<file path="config.mk">
export PLATFORM = asap7
export DESIGN_NAME = tomasulo_rob
export DESIGN_NICKNAME = d
export VERILOG_FILES = /design/src/rtl/tomasulo_rob.sv
export SDC_FILE = /design/constraint.sdc
export NUM_CORES = 1
export LEC_CHECK = 0
export ABC_AREA = 1
export BUFFER_PORTS_ARGS = -buffer_cell BUFx4_ASAP7_75t_R
export CORE_MARGIN = 1
export CORE_UTILIZATION = 50
export CORNER = TC
export DETAILED_ROUTE_END_ITERATION = 6
export PLACE_DENSITY = 0.7
export SLEW_MARGIN = 20
export SYNTH_ARGS = -nofsm -noshare
export SYNTH_HDL_FRONTEND = slang
export SYNTH_SLANG_ARGS = --single-unit
</file>
<file path="constraint.sdc">
# times in ps, capacitances in fF
create_clock -name clk1 -period 430 [get_ports clk1]
set_input_delay 43 -clock clk1 [delete_from_list [all_inputs] [get_ports clk1]]
set_output_delay 43 -clock clk1 [all_outputs]
set_load 1 [all_outputs]
</file>
<file path="src/rtl/tomasulo_rob.sv">
// rtl/tomasulo_rob.sv - parametrised in-order-retire reorder buffer with CDB capture and flush
// Optional ROB_CDB_BYPASS_EN: forward same-cycle CDB results onto the operand read ports.
module tomasulo_rob #(
  parameter int DEPTH     = 8,
  parameter int TAG_W     = 3,
  parameter int DATA_W    = 16,
  parameter int REG_W     = 4,
  parameter int CDB_PORTS = 2
) (
  input  logic                        clk1,
  input  logic                        rst_n,
  input  logic                        alloc_valid,
  output logic                        alloc_ready,
  input  logic [REG_W-1:0]            alloc_dest,
  input  logic                        alloc_is_br,
  input  logic                        alloc_is_st,
  output logic [TAG_W-1:0]            alloc_tag,
  input  logic [CDB_PORTS-1:0]        cdb_valid,
  input  logic [CDB_PORTS*TAG_W-1:0]  cdb_tag,
  input  logic [CDB_PORTS*DATA_W-1:0] cdb_data,
  input  logic [CDB_PORTS-1:0]        cdb_mispred,
  input  logic [TAG_W-1:0]            rd0_tag,
  input  logic [TAG_W-1:0]            rd1_tag,
  output logic                        rd0_ready,
  output logic                        rd1_ready,
  output logic [DATA_W-1:0]           rd0_data,
  output logic [DATA_W-1:0]           rd1_data,
  output logic                        commit_valid,
  input  logic                        commit_ready,
  output logic [TAG_W-1:0]            commit_tag,
  output logic [REG_W-1:0]            commit_dest,
  output logic [DATA_W-1:0]           commit_data,
  output logic                        commit_is_st,
  output logic                        flush,
  output logic [TAG_W:0]              count
);

  logic [DEPTH-1:0]  busy, done, mispred, is_br, is_st;
  logic [REG_W-1:0]  dest [DEPTH];
  logic [DATA_W-1:0] data [DEPTH];
  logic [TAG_W-1:0]  head, tail;
  logic [TAG_W:0]    count_q;
  logic              flush_q;

  logic              alloc_fire, commit_fire, do_flush;
  logic [DEPTH-1:0]  cdb_hit, cdb_misp, cdb_we;
  logic [DATA_W-1:0] cdb_wdata [DEPTH];

  assign alloc_ready  = (count_q < (TAG_W+1)'(DEPTH)) & ~flush_q;
  assign alloc_fire   = alloc_valid & alloc_ready;
  assign alloc_tag    = tail;
  assign commit_valid = busy[head] & done[head];
  assign commit_fire  = commit_valid & commit_ready;
  assign do_flush     = commit_fire & mispred[head];
  assign commit_tag   = head;
  assign commit_dest  = dest[head];
  assign commit_data  = data[head];
  assign commit_is_st = is_st[head];
  assign flush        = flush_q;
  assign count        = count_q;

  // Per-entry CDB match; scanning ports high to low lets the lowest index win.
  always_comb begin
    for (int i = 0; i < DEPTH; i++) begin
      cdb_hit[i]   = 1'b0;
      cdb_misp[i]  = 1'b0;
      cdb_wdata[i] = '0;
      for (int p = CDB_PORTS-1; p >= 0; p--) begin
        if (cdb_valid[p] && (cdb_tag[p*TAG_W +: TAG_W] == TAG_W'(i))) begin
          cdb_hit[i]   = 1'b1;
          cdb_misp[i]  = cdb_mispred[p];
          cdb_wdata[i] = cdb_data[p*DATA_W +: DATA_W];
        end
      end
      cdb_we[i] = cdb_hit[i] & busy[i] & ~done[i] & ~flush_q;
    end
  end

  always_ff @(posedge clk1 or negedge rst_n) begin
    if (!rst_n) begin
      busy    <= '0;
      done    <= '0;
      mispred <= '0;
      is_br   <= '0;
      is_st   <= '0;
      head    <= '0;
      tail    <= '0;
      count_q <= '0;
      flush_q <= 1'b0;
    end else begin
      flush_q <= do_flush;
      if (do_flush) begin
        busy    <= '0;
        head    <= '0;
        tail    <= '0;
        count_q <= '0;
      end else begin
        for (int i = 0; i < DEPTH; i++) begin
          if (cdb_we[i]) begin
            done[i]    <= 1'b1;
            mispred[i] <= cdb_misp[i] & is_br[i];
          end
        end
        if (commit_fire) begin
          busy[head] <= 1'b0;
          head       <= head + 1'b1;
        end
        // The tail entry is never busy, so a CDB hit on it cannot collide here.
        if (alloc_fire) begin
          busy[tail]    <= 1'b1;
          done[tail]    <= 1'b0;
          mispred[tail] <= 1'b0;
          is_br[tail]   <= alloc_is_br;
          is_st[tail]   <= alloc_is_st;
          tail          <= tail + 1'b1;
        end
        count_q <= count_q + (TAG_W+1)'(alloc_fire) - (TAG_W+1)'(commit_fire);
      end
    end
  end

  always_ff @(posedge clk1) begin
    for (int i = 0; i < DEPTH; i++) begin
      if (cdb_we[i]) data[i] <= cdb_wdata[i];
    end
    if (alloc_fire) dest[tail] <= alloc_dest;
  end

  logic [TAG_W-1:0]  rd_tag [2];
  logic              rd_rdy [2];
  logic [DATA_W-1:0] rd_dat [2];

  assign rd_tag[0] = rd0_tag;
  assign rd_tag[1] = rd1_tag;

  always_comb begin
    for (int r = 0; r < 2; r++) begin
      rd_rdy[r] = busy[rd_tag[r]] & done[rd_tag[r]];
      rd_dat[r] = data[rd_tag[r]];
`ifdef ROB_CDB_BYPASS_EN
      if (!rd_rdy[r] && busy[rd_tag[r]] && cdb_hit[rd_tag[r]] && !flush_q) begin
        rd_rdy[r] = 1'b1;
        rd_dat[r] = cdb_wdata[rd_tag[r]];
      end
`endif
    end
  end

  assign rd0_ready = rd_rdy[0];
  assign rd1_ready = rd_rdy[1];
  assign rd0_data  = rd_dat[0];
  assign rd1_data  = rd_dat[1];

endmodule
</file>
==> results of run 1 <==
[worst max-delay path by stage]
stage / from / to / cells after the start
after floorplan: commit_tag[0]$_DFFE_PN0P_ / count[2]$_DFF_PN0_ / 14
after global placement: commit_tag[0]$_DFFE_PN0P_ / busy[1]$_DFF_PN0_ / 12
after detailed placement: commit_tag[0]$_DFFE_PN0P_ / busy[1]$_DFF_PN0_ / 12
after CTS: commit_tag[0]$_DFFE_PN0P_ / commit_data[1] / 8
after global routing: commit_tag[1]$_DFFE_PN0P_ / commit_is_st / 8
final: commit_tag[0]$_DFFE_PN0P_ / commit_data[11] / 8
[report_power, final]
part	internal, mW	switching [mW]
sequential	1.07	0.223
combinational	0.917	0.865
clock	0.286	0.217
total	2.27	1.30
[worst max-delay path, cell delays in order, from the launching register on]
cell and delay, ps:
DFFASRHQNx1 59, BUFx6f 24, BUFx3 21, NOR2x2 18, BUFx12f 29, AO22x1 33
AO221x1 33, AO21x1 24, BUFx4 27
[metrics by stage]
stage	power [mW]	setup WS (ps)	TNS, ps	util [%]
global route	3.69	-4.78	-27.7	57.2
floorplan	2.56	73.1	0	-
global placement	2.94	40.3	0	53.7
finish	3.58	3.33	0	57.2
detailed placement	2.96	33.8	0	53.7
CTS	3.49	0.306	0	56.4
[cell type report]
type / instances / area, µm² / share of cell area, %
Sequential cell: 211 / 66.0 / 28.0
Tap cell: 150 / 4.37 / 1.86
Timing Repair Buffer: 253 / 25.0 / 10.6
Tie cell: 51 / 2.23 / 0.948
Clock buffer: 47 / 6.72 / 2.86
Multi-Input combinational cell: 1233 / 120 / 50.8
Inverter: 255 / 11.3 / 4.82
[state kept, by name (all words and copies together), names as in the netlist]
register and flops:
mispred 8, is_st 8, alloc_tag 3, done 8, flush 1, data 128
busy 8, count 4, commit_tag 3, dest 32, is_br 8
[cells in the final DEF (no fill, tap or decap), types with 18 or more instances in the layout]
| cell type | synthesis | final |
|---|---|---|
| AND2x2 | 35 | 35 |
| AND3x1 | 39 | 39 |
| AO21x1 | 550 | 550 |
| AO221x1 | 21 | 21 |
| AO22x1 | 81 | 73 |
| AOI21x1 | 18 | 18 |
| BUFx2 | 128 | 59 |
| BUFx3 | 4 | 63 |
| BUFx4 | 0 | 126 |
| BUFx8 | 0 | 26 |
| DFFASRHQNx1 | 51 | 51 |
| DFFHQNx1 | 160 | 160 |
| INVx1 | 252 | 250 |
| NAND2x1 | 169 | 169 |
| NOR2x1 | 98 | 95 |
| OA211x2 | 118 | 118 |
| OA21x2 | 50 | 50 |
| OAI21x1 | 28 | 28 |
| TIEHIx1 | 1 | 51 |
[metal layers]
metal  global-route usage, %  vias up  routed length (µm)
M3                      32.2     1599                3280
M7                         0        -                   0
M6                         0        0                   0
M4                      3.29      173                 991
M1                         -     6643                   -
M2                      33.7     9962                2070
M5                      3.00        0                 228
[synthesized netlist by cell type (all sizes together)]
library cell / number
AND3: 39
NAND2: 169
AND2: 35
NOR2: 100
DFFASRHQN: 51
AO21: 550
FA: 1
OA21: 50
NAND3: 2
AO22: 81
INV: 255
OAI21: 28
BUF: 138
OA211: 118
TIEHI: 1
AO221: 21
OR3: 10
XOR2: 3
AOI211: 7
AOI21: 18
DFFHQN: 160
OR2: 1
[timing repair]
action,CTS,global route
pin swaps,0,8
gates resized for setup,19,37
gates cloned,1,8
setup buffers,8,10
setup endpoints to repair,21,21
hold buffers,45,2
endpoints found under the hold margin,107,8
[cells by family after synthesis]
logic type               synth area share, %
other                                 0.0211
flip-flops                              31.8
XOR/XNOR                               0.232
AND/OR/NAND/NOR                         15.1
AO/OA/AOI/OAI                           42.1
buffers and inverters                   10.6
adder cells (fa/ha/maj)               0.0984
==> key figures, run 1 <==
Worst setup path
  – Worst EP arrival: 384 ps
  – FF-to-FF End: mispred[4]$_DFFE_PN0N_
  – Data required time of the critical path: 387 ps
  – Crit end category: output pin
  – Worst setup SP type: register
  – Largest fanout on the critical path: 34
  – R2R setup slack: 5 ps
  – Crit Path Category: reg -> out
  – Worst R2R Path Depth: 14
  – Worst flop-to-flop path startpoint: commit_tag[0]$_DFFE_PN0P_

Synthesis
  – Mapped Area: 207 µm²
  – Avg Synthesized Cell Area: 0.113 µm²
  – Library cells used by synthesis: 30
  – Top cells by area, synth: AO21x1 (23%), DFFHQNx1 (22%), DFFASRHQNx1 (9.3%), NAND2x1 (7.1%), OA211x2 (6.6%)
  – Yosys warns: 1
  – Yosys reg bits: 211
  – Area share of the largest cell type after synthesis: 23.2%
  – Synth area leader: AO21x1
  – Post-Synthesis Cells: 1838
  – Sequential share of the synthesized area: 31.8%

Worst hold path
  – Hold-critical path endpoint: dest[7][1]$_DFFE_PP_
  – HP Class: in -> reg
  – Hold Startpoint: alloc_dest[1]
  – Worst hold stages: 4

Clock tree
  – H-tree Lvls: 1
  – CTS max path bufs: 3
  – TritonCTS buffer count: 27
  – Clock-pin slew on the worst setup and hold paths: 16 ps
  – CTS tree: built
  – Clock Latency Late Sink: 101 ps
  – CTS Root Cell: BUFx4
  – Clock Sinks: 211

Finish
  – Diodes inserted: 0
  – Post-Layout Cell Count: 2200
  – Synth-to-layout area growth: 13.5%
  – Filler cell count: 2353
  – Fin area: 235 µm²
  – Share of cells above drive strength 1: 25.6%
  – Layout net count: 2091

Global routing
  – Global-route wire length before repair: 9310 µm
  – Vias in the first global route: 15988
  – Total GRT Usage: 14.9%
  – Grt total ovfl: 0
  – Largest net degree at the start of global routing: 53

Drt
  – Drt wl/cell: 2.99 µm
  – Vias: 18377
  – Remaining DRCs: 0
  – DR iter-0 viols: 422
  – First-pass iteration count of the detailed router: 6
  – Antenna-violating nets left: 0
  – Via density: 8.35
  – Routed Wire Length: 6570 µm

Placement
  – Placer congestion estimate: 0.585
  – Post-placement cell count: 2077
  – Dpl cell area: 221 µm²
  – Detail Placement HPWL: 4110 µm
  – Port Buf Inserts: 125

STA
  – Worst slew margin: 38.9%
  – Final setup violation count: 0
  – Maximum clock rate: 2.34 GHz
  – Crit share post-route: 99.2%
  – Unrepaired setup endpoints after global routing: yes
  – Hold WS: 3.81 ps
  – Pins Over Slew Limit: 0
  – Clock Skew: 6.62 ps
  – Final min period: 427 ps
  – Worst-margin pin slew: 195 ps
  – Final Hold Fails: 0

Floorplanning
  – Core area: 411 µm²
  – Starting density of the core: 50.4%
  – Die height: 22.4 µm
  – DIE AREA: 500 µm²
  – # rows: 75
  – IO Pins: 126
  – Die W: 22.4 µm

Power and ir drop
  – Leak Pwr: 204 nW
  – VDD IR max: 0.00421 V
  – Power Density: 15200 nW/µm²

Job
  – Max-cap violation count: 0

Status
  – Status: finished, final reports clean
Power figures use the tool's default switching activity.
==> run 2, diff against run 1 <==
Settings changed: PLACE_DENSITY 0.7 to 0.73.
Clock period 430 ps to 370 ps, I/O delays scaled along.
==> key figures, run 2 (synthesis gave the netlist of run 1 again) <==
Power and ir drop
  – Power Density: 17600 nW/µm²
  – VDD IR max: 0.00517 V
  – Leak Pwr: 219 nW

Global routing
  – Total GRT Usage: 15.5%
  – Global-route wire length before repair: 9620 µm
  – Vias in the first global route: 16506
  – Largest net degree at the start of global routing: 52
  – Grt total ovfl: 0

Placement
  – Detail Placement HPWL: 4150 µm
  – Post-placement cell count: 2094
  – Pre-CTS setup slack: -7.51 ps
  – Port Buf Inserts: 125
  – Placer congestion estimate: 0.594

Worst setup path
  – Levels on crit path: 8
  – CP max stage delay: 66 ps
  – Worst R2R Path Depth: 14
  – Crit-path most repeated cell: BUFx6f
  – Crit end category: output pin
  – Worst setup SP type: register
  – Delay-heaviest family, CP: buffers and inverters
  – Buf+Inv Stages, Crit Path: 4
  – Largest fanout on the critical path: 16
  – Worst EP arrival: 385 ps
  – Slowest cell on the critical path: DFFASRHQNx1
  – Crit Path Category: reg -> out
  – Crit path from: commit_tag[0]$_DFFE_PN0P_
  – Worst flop-to-flop path startpoint: commit_tag[0]$_DFFE_PN0P_
  – Data required time of the critical path: 333 ps
  – Critical Path, Cell by Cell: BUFx6f -> BUFx6f -> NOR2x2 -> BUFx6f -> AO22x1 -> OA21x2 -> AO21x1 -> BUFx4

Floorplanning
  – Starting density of the core: 50.4%
  – DIE AREA: 500 µm²
  – IO Pins: 126
  – Die height: 22.4 µm
  – Die W: 22.4 µm
  – # rows: 75
  – Core area: 411 µm²

STA
  – Final min period: 422 ps
  – Final setup violation count: 70
  – Maximum clock rate: 2.37 GHz
  – Crit share post-route: 114%
  – Final WS setup: -51.8 ps
  – Final Hold Fails: 0
  – Pins Over Slew Limit: 0
  – Unrepaired setup endpoints after global routing: yes
  – Fin Setup TNS: -1908 ps
  – Worst slew margin: 25.0%
  – Clock Skew: 8.59 ps
  – Worst-margin pin slew: 240 ps

Finish
  – Largest register FFs: 128
  – Fin util: 59.1%
  – Commonest non-fill, non-tap cell in the layout: AO21x1
  – Filler cell count: 2226
  – Commonest cells after routing, fill and taps aside: AO21x1 (549), INVx1 (245), NAND2x1 (167), DFFHQNx1 (160), OA211x2 (118)
  – Synth-to-layout area growth: 17.2%
  – Post-Layout Cell Count: 2259
  – Share of cells above drive strength 1: 28.9%
  – Largest register by flop count: data
  – Diodes inserted: 0
  – Layout net count: 2150
  – Storage element area: 66.0 µm²
  – Area of the multi-input gates: 121 µm²
  – Largest regs: data: 128 flops, dest: 32 flops

Clock tree
  – Clock-pin slew on the worst setup and hold paths: 18 ps
  – CTS Root Cell: BUFx4
  – TritonCTS buffer count: 27
  – CTS max path bufs: 3
  – CTS tree: built
  – H-tree Lvls: 1
  – Clock Latency Late Sink: 103 ps
  – Clock Sinks: 211

Worst hold path
  – Hold Startpoint: cdb_data[7]
  – HP Class: in -> reg
  – Worst hold stages: 4

Drt
  – Antenna-violating nets left: 0
  – Detail Route M4 WL: 1080 µm
  – DR iter-0 viols: 525
  – Routed Wire Length: 6760 µm
  – Via density: 8.41
  – First-pass iteration count of the detailed router: 4
  – Remaining DRCs: 0
  – Wl on M2: 2060 µm
  – Vias: 18987
  – Drt wl/cell: 2.99 µm
  – M3 routed WL: 3380 µm

Status
  – Violated checks: negative setup slack
  – Status: finished with violations

Job
  – Max-cap violation count: 0
run 2: cell types whose count changed in the layout (fill, tap and decap cells not counted), sizes merged:
cell / change
BUF: +52
INV: +6
NOR2: +1
run 2: worst reg2reg max path, delay by kind of cell (launching register included):
family | cells | stage delay [ps]
buffers and inverters | 7 | 158
AND/OR/NAND/NOR | 4 | 86
AO/OA/AOI/OAI | 3 | 68
flip-flops | 1 | 66
run 2: final cells by class:
class                   instances  share of cell area [%]
multi-input cells            1234                    49.8
flip-flops and latches        211                    27.1
repair buffers                309                    12.9
inverters                     255                    4.73
clock buffers                  43                    2.44
well taps                     150                    1.80
tie cells                      51                   0.918
clock inverters                 4                   0.108
repair inverters                2                  0.0900
run 2: repair_timing:
item,4_1_cts,5_1_grt
hold buffers,63,0
gates resized for setup,88,38
cloned,10,2
endpoints found under the hold margin,217,0
pin swaps,23,21
setup endpoints to repair,44,73
setup buffers,27,18
run 2: layer usage:
metal | up-vias | GRT usage (%) | share of wire (%)
M2 | 10188 | 34.8 | 30
M6 | 0 | 0 | 0.10
M3 | 1839 | 33.3 | 50
M4 | 192 | 3.51 | 16
M7 | - | 0 | 0
M5 | 6 | 3.30 | 3.4
M1 | 6762 | - | -
run 2: worst paths after layout:
check / end / slack [ps]
worst max-delay path: commit_data[0] / -52
worst min-delay path: data[6][7]$_DFFE_PP_ / 4
worst min register to register: dest[7][1]$_DFFE_PP_ / 65
min in group asynchronous: alloc_tag[2]$_DFFE_PN0P_ / 12
worst max register to register: done[4]$_DFFE_PN0N_ / -27
max in group asynchronous: busy[3]$_DFF_PN0_ / 301
run 2: per-stage QoR:
stage / area (µm²) / total power [mW] / hold slack (ps)
6_report: 243 / 4.28 / 3.61
5_1_grt: 243 / 4.40 / 1.47
4_1_cts: 240 / 4.18 / 3.07
2_1_floorplan: 210 / 2.97 / 15.8
3_3_place_gp: 223 / 3.45 / 64.8
3_5_place_dp: 223 / 3.47 / 65.2
run 2: where the power goes:
group	switching [mW]	total [mW]	leakage, nW	internal [mW]
Combinational	1.08	2.23	165	1.15
Clock	0.254	0.545	7.83	0.292
Sequential	0.267	1.51	45.5	1.25
Total	1.60	4.28	219	2.69
==> run 3, diff against run 2 <==
Settings changed: CORE_ASPECT_RATIO set to 2.
==> key figures, run 3 (synthesis gave the netlist of run 1 again) <==
Status
  – Status: finished with violations
  – Violated checks: negative setup slack

Worst hold path
  – Hold-critical path endpoint: data[6][3]$_DFFE_PP_
  – Hold Startpoint: cdb_data[3]
  – Worst hold stages: 3
  – HP Class: in -> reg

Placement
  – Detail Placement HPWL: 4530 µm
  – Post-placement cell count: 2169
  – Port Buf Inserts: 125
  – Placer congestion estimate: 0.615

Worst setup path
  – Largest fanout on the critical path: 8
  – Worst EP arrival: 371 ps
  – FF-to-FF End: done[7]$_DFFE_PN0N_
  – Data required time of the critical path: 333 ps
  – Worst R2R Path Depth: 14
  – R2R setup slack: -24 ps
  – Worst setup SP type: register
  – Crit Path Category: reg -> out
  – Worst flop-to-flop path startpoint: commit_tag[0]$_DFFE_PN0P_
  – Crit end category: output pin

Finish
  – Largest register by flop count: data
  – Diodes inserted: 0
  – Filler cell count: 2278
  – Fin util: 58.6%
  – Commonest cells after routing, fill and taps aside: AO21x1 (548), INVx1 (248), NAND2x1 (168), DFFHQNx1 (160), OA211x2 (118)
  – Largest register FFs: 128
  – Largest regs: data: 128 flops, dest: 32 flops
  – Layout net count: 2089
  – Share of cells above drive strength 1: 26.2%
  – Commonest non-fill, non-tap cell in the layout: AO21x1
  – Post-Layout Cell Count: 2248
  – Synth-to-layout area growth: 16.2%

Drt
  – DR iter-0 viols: 513
  – Drt wl/cell: 3.07 µm
  – Remaining DRCs: 0
  – Via density: 8.29
  – Routed Wire Length: 6910 µm
  – First-pass iteration count of the detailed router: 4
  – Antenna-violating nets left: 0
  – Vias: 18632

STA
  – Final min period: 408 ps
  – Worst slew margin: 22.3%
  – Final WS setup: -38.0 ps
  – Final setup violation count: 67
  – Hold WS: 3.96 ps
  – Fin Setup TNS: -1191 ps
  – Final Hold Fails: 0
  – Crit share post-route: 110%
  – Worst-margin pin slew: 249 ps
  – Pins Over Slew Limit: 0
  – Unrepaired setup endpoints after global routing: yes
  – Clock Skew: 7.19 ps
  – Maximum clock rate: 2.45 GHz

Power and ir drop
  – Power Density: 17800 nW/µm²
  – Leak Pwr: 218 nW
  – VDD IR max: 0.00594 V

Floorplanning
  – Core area: 411 µm²
  – IO Pins: 126
  – DIE AREA: 505 µm²
  – Die height: 30.8 µm
  – # rows: 106
  – Starting density of the core: 50.4%
  – Die W: 16.4 µm

Clock tree
  – TritonCTS buffer count: 12
  – CTS Root Cell: BUFx8
  – Clock Sinks: 211
  – Clock Latency Late Sink: 82 ps
  – CTS max path bufs: 3
  – H-tree Lvls: 1
  – Clock-pin slew on the worst setup and hold paths: 19 ps
  – CTS tree: built

Job
  – Max-cap violation count: 0

Global routing
  – Grt total ovfl: 0
  – M2 Usage GRT: 30.0%
  – M4 Usage GRT: 3.33%
  – Vias in the first global route: 16748
  – M3 Track Usage GR: 36.8%
  – Total GRT Usage: 15.8%
  – Largest net degree at the start of global routing: 67
  – Global-route wire length before repair: 9670 µm
  – Most Used Layer, Global Route: M3
## run 3: cell count changes in the layout (fill, tap and decap cells not counted), sizes merged
| cell | before | now |
|---|---|---|
| BUF | 352 | 280 |
| CKINVDC | 0 | 1 |
| INV | 261 | 260 |
| NOR2 | 101 | 100 |
## run 3: worst max-delay path by stage
stage,depth (start not counted),from,to,slack (ps)
after floorplan,14,commit_tag[0]$_DFFE_PN0P_,count[2]$_DFF_PN0_,13
after global placement,12,commit_tag[0]$_DFFE_PN0P_,is_br[3]$_DFFE_PN0P_,10
after detailed placement,13,commit_tag[0]$_DFFE_PN0P_,count[2]$_DFF_PN0_,6
after CTS,8,commit_tag[0]$_DFFE_PN0P_,commit_is_st,-32
after global routing,9,commit_tag[0]$_DFFE_PN0P_,commit_data[11],-42
final,9,commit_tag[0]$_DFFE_PN0P_,commit_data[11],-38
## run 3: timing repair
item,in CTS,in global routing
pin swaps,22,26
endpoints found under the hold margin,83,0
setup buffers,23,21
gates cloned,5,5
gates resized for setup,87,45
setup endpoints to repair,24,67
hold buffers,7,0
## run 3: metrics by stage
step	instance area (µm²)	worst slack (ps)	total power [mW]
floorplan	210	13.1	2.97
global placement	226	10.0	3.49
detailed placement	226	5.71	3.51
CTS	237	-32.5	4.18
global route	241	-42.5	4.39
finish	241	-38.0	4.28
## run 3: layout make-up
| type | count | area [µm²] | area share (%) |
|---|---|---|---|
| timing repair buffer | 264 | 29.7 | 12.3 |
| clock buffer | 16 | 4.49 | 1.86 |
| multi-input combinational | 1233 | 120 | 49.9 |
| timing repair inverter | 2 | 0.219 | 0.0907 |
| tie | 51 | 2.23 | 0.925 |
| sequential | 211 | 66.0 | 27.4 |
| inverter | 255 | 11.4 | 4.74 |
| clock inverter | 4 | 0.583 | 0.242 |
| tap | 212 | 6.18 | 2.56 |
## run 3: routing by layer
| metal | up-vias | wire length, µm |
|---|---|---|
| M1 | 6627 | - |
| M2 | 10050 | 1770 |
| M3 | 1720 | 3790 |
| M4 | 231 | 983 |
| M5 | 2 | 338 |
| M6 | 2 | 0 |
| M7 | - | 21 |
## run 3: critical path, cell delays in order, from the launching register on
cell,delay [ps]
DFFASRHQNx1,65
BUFx6f,27
BUFx12f,20
NOR2x2,20
BUFx6f,28
BUFx12f,21
AO22x1,25
AO221x1,33
AO21x1,26
BUFx4f,20
## run 3: where the power goes
part	leakage, nW	switching [mW]	internal [mW]
combinational	165	1.08	1.18
sequential	45.5	0.262	1.24
clock	7.44	0.253	0.263
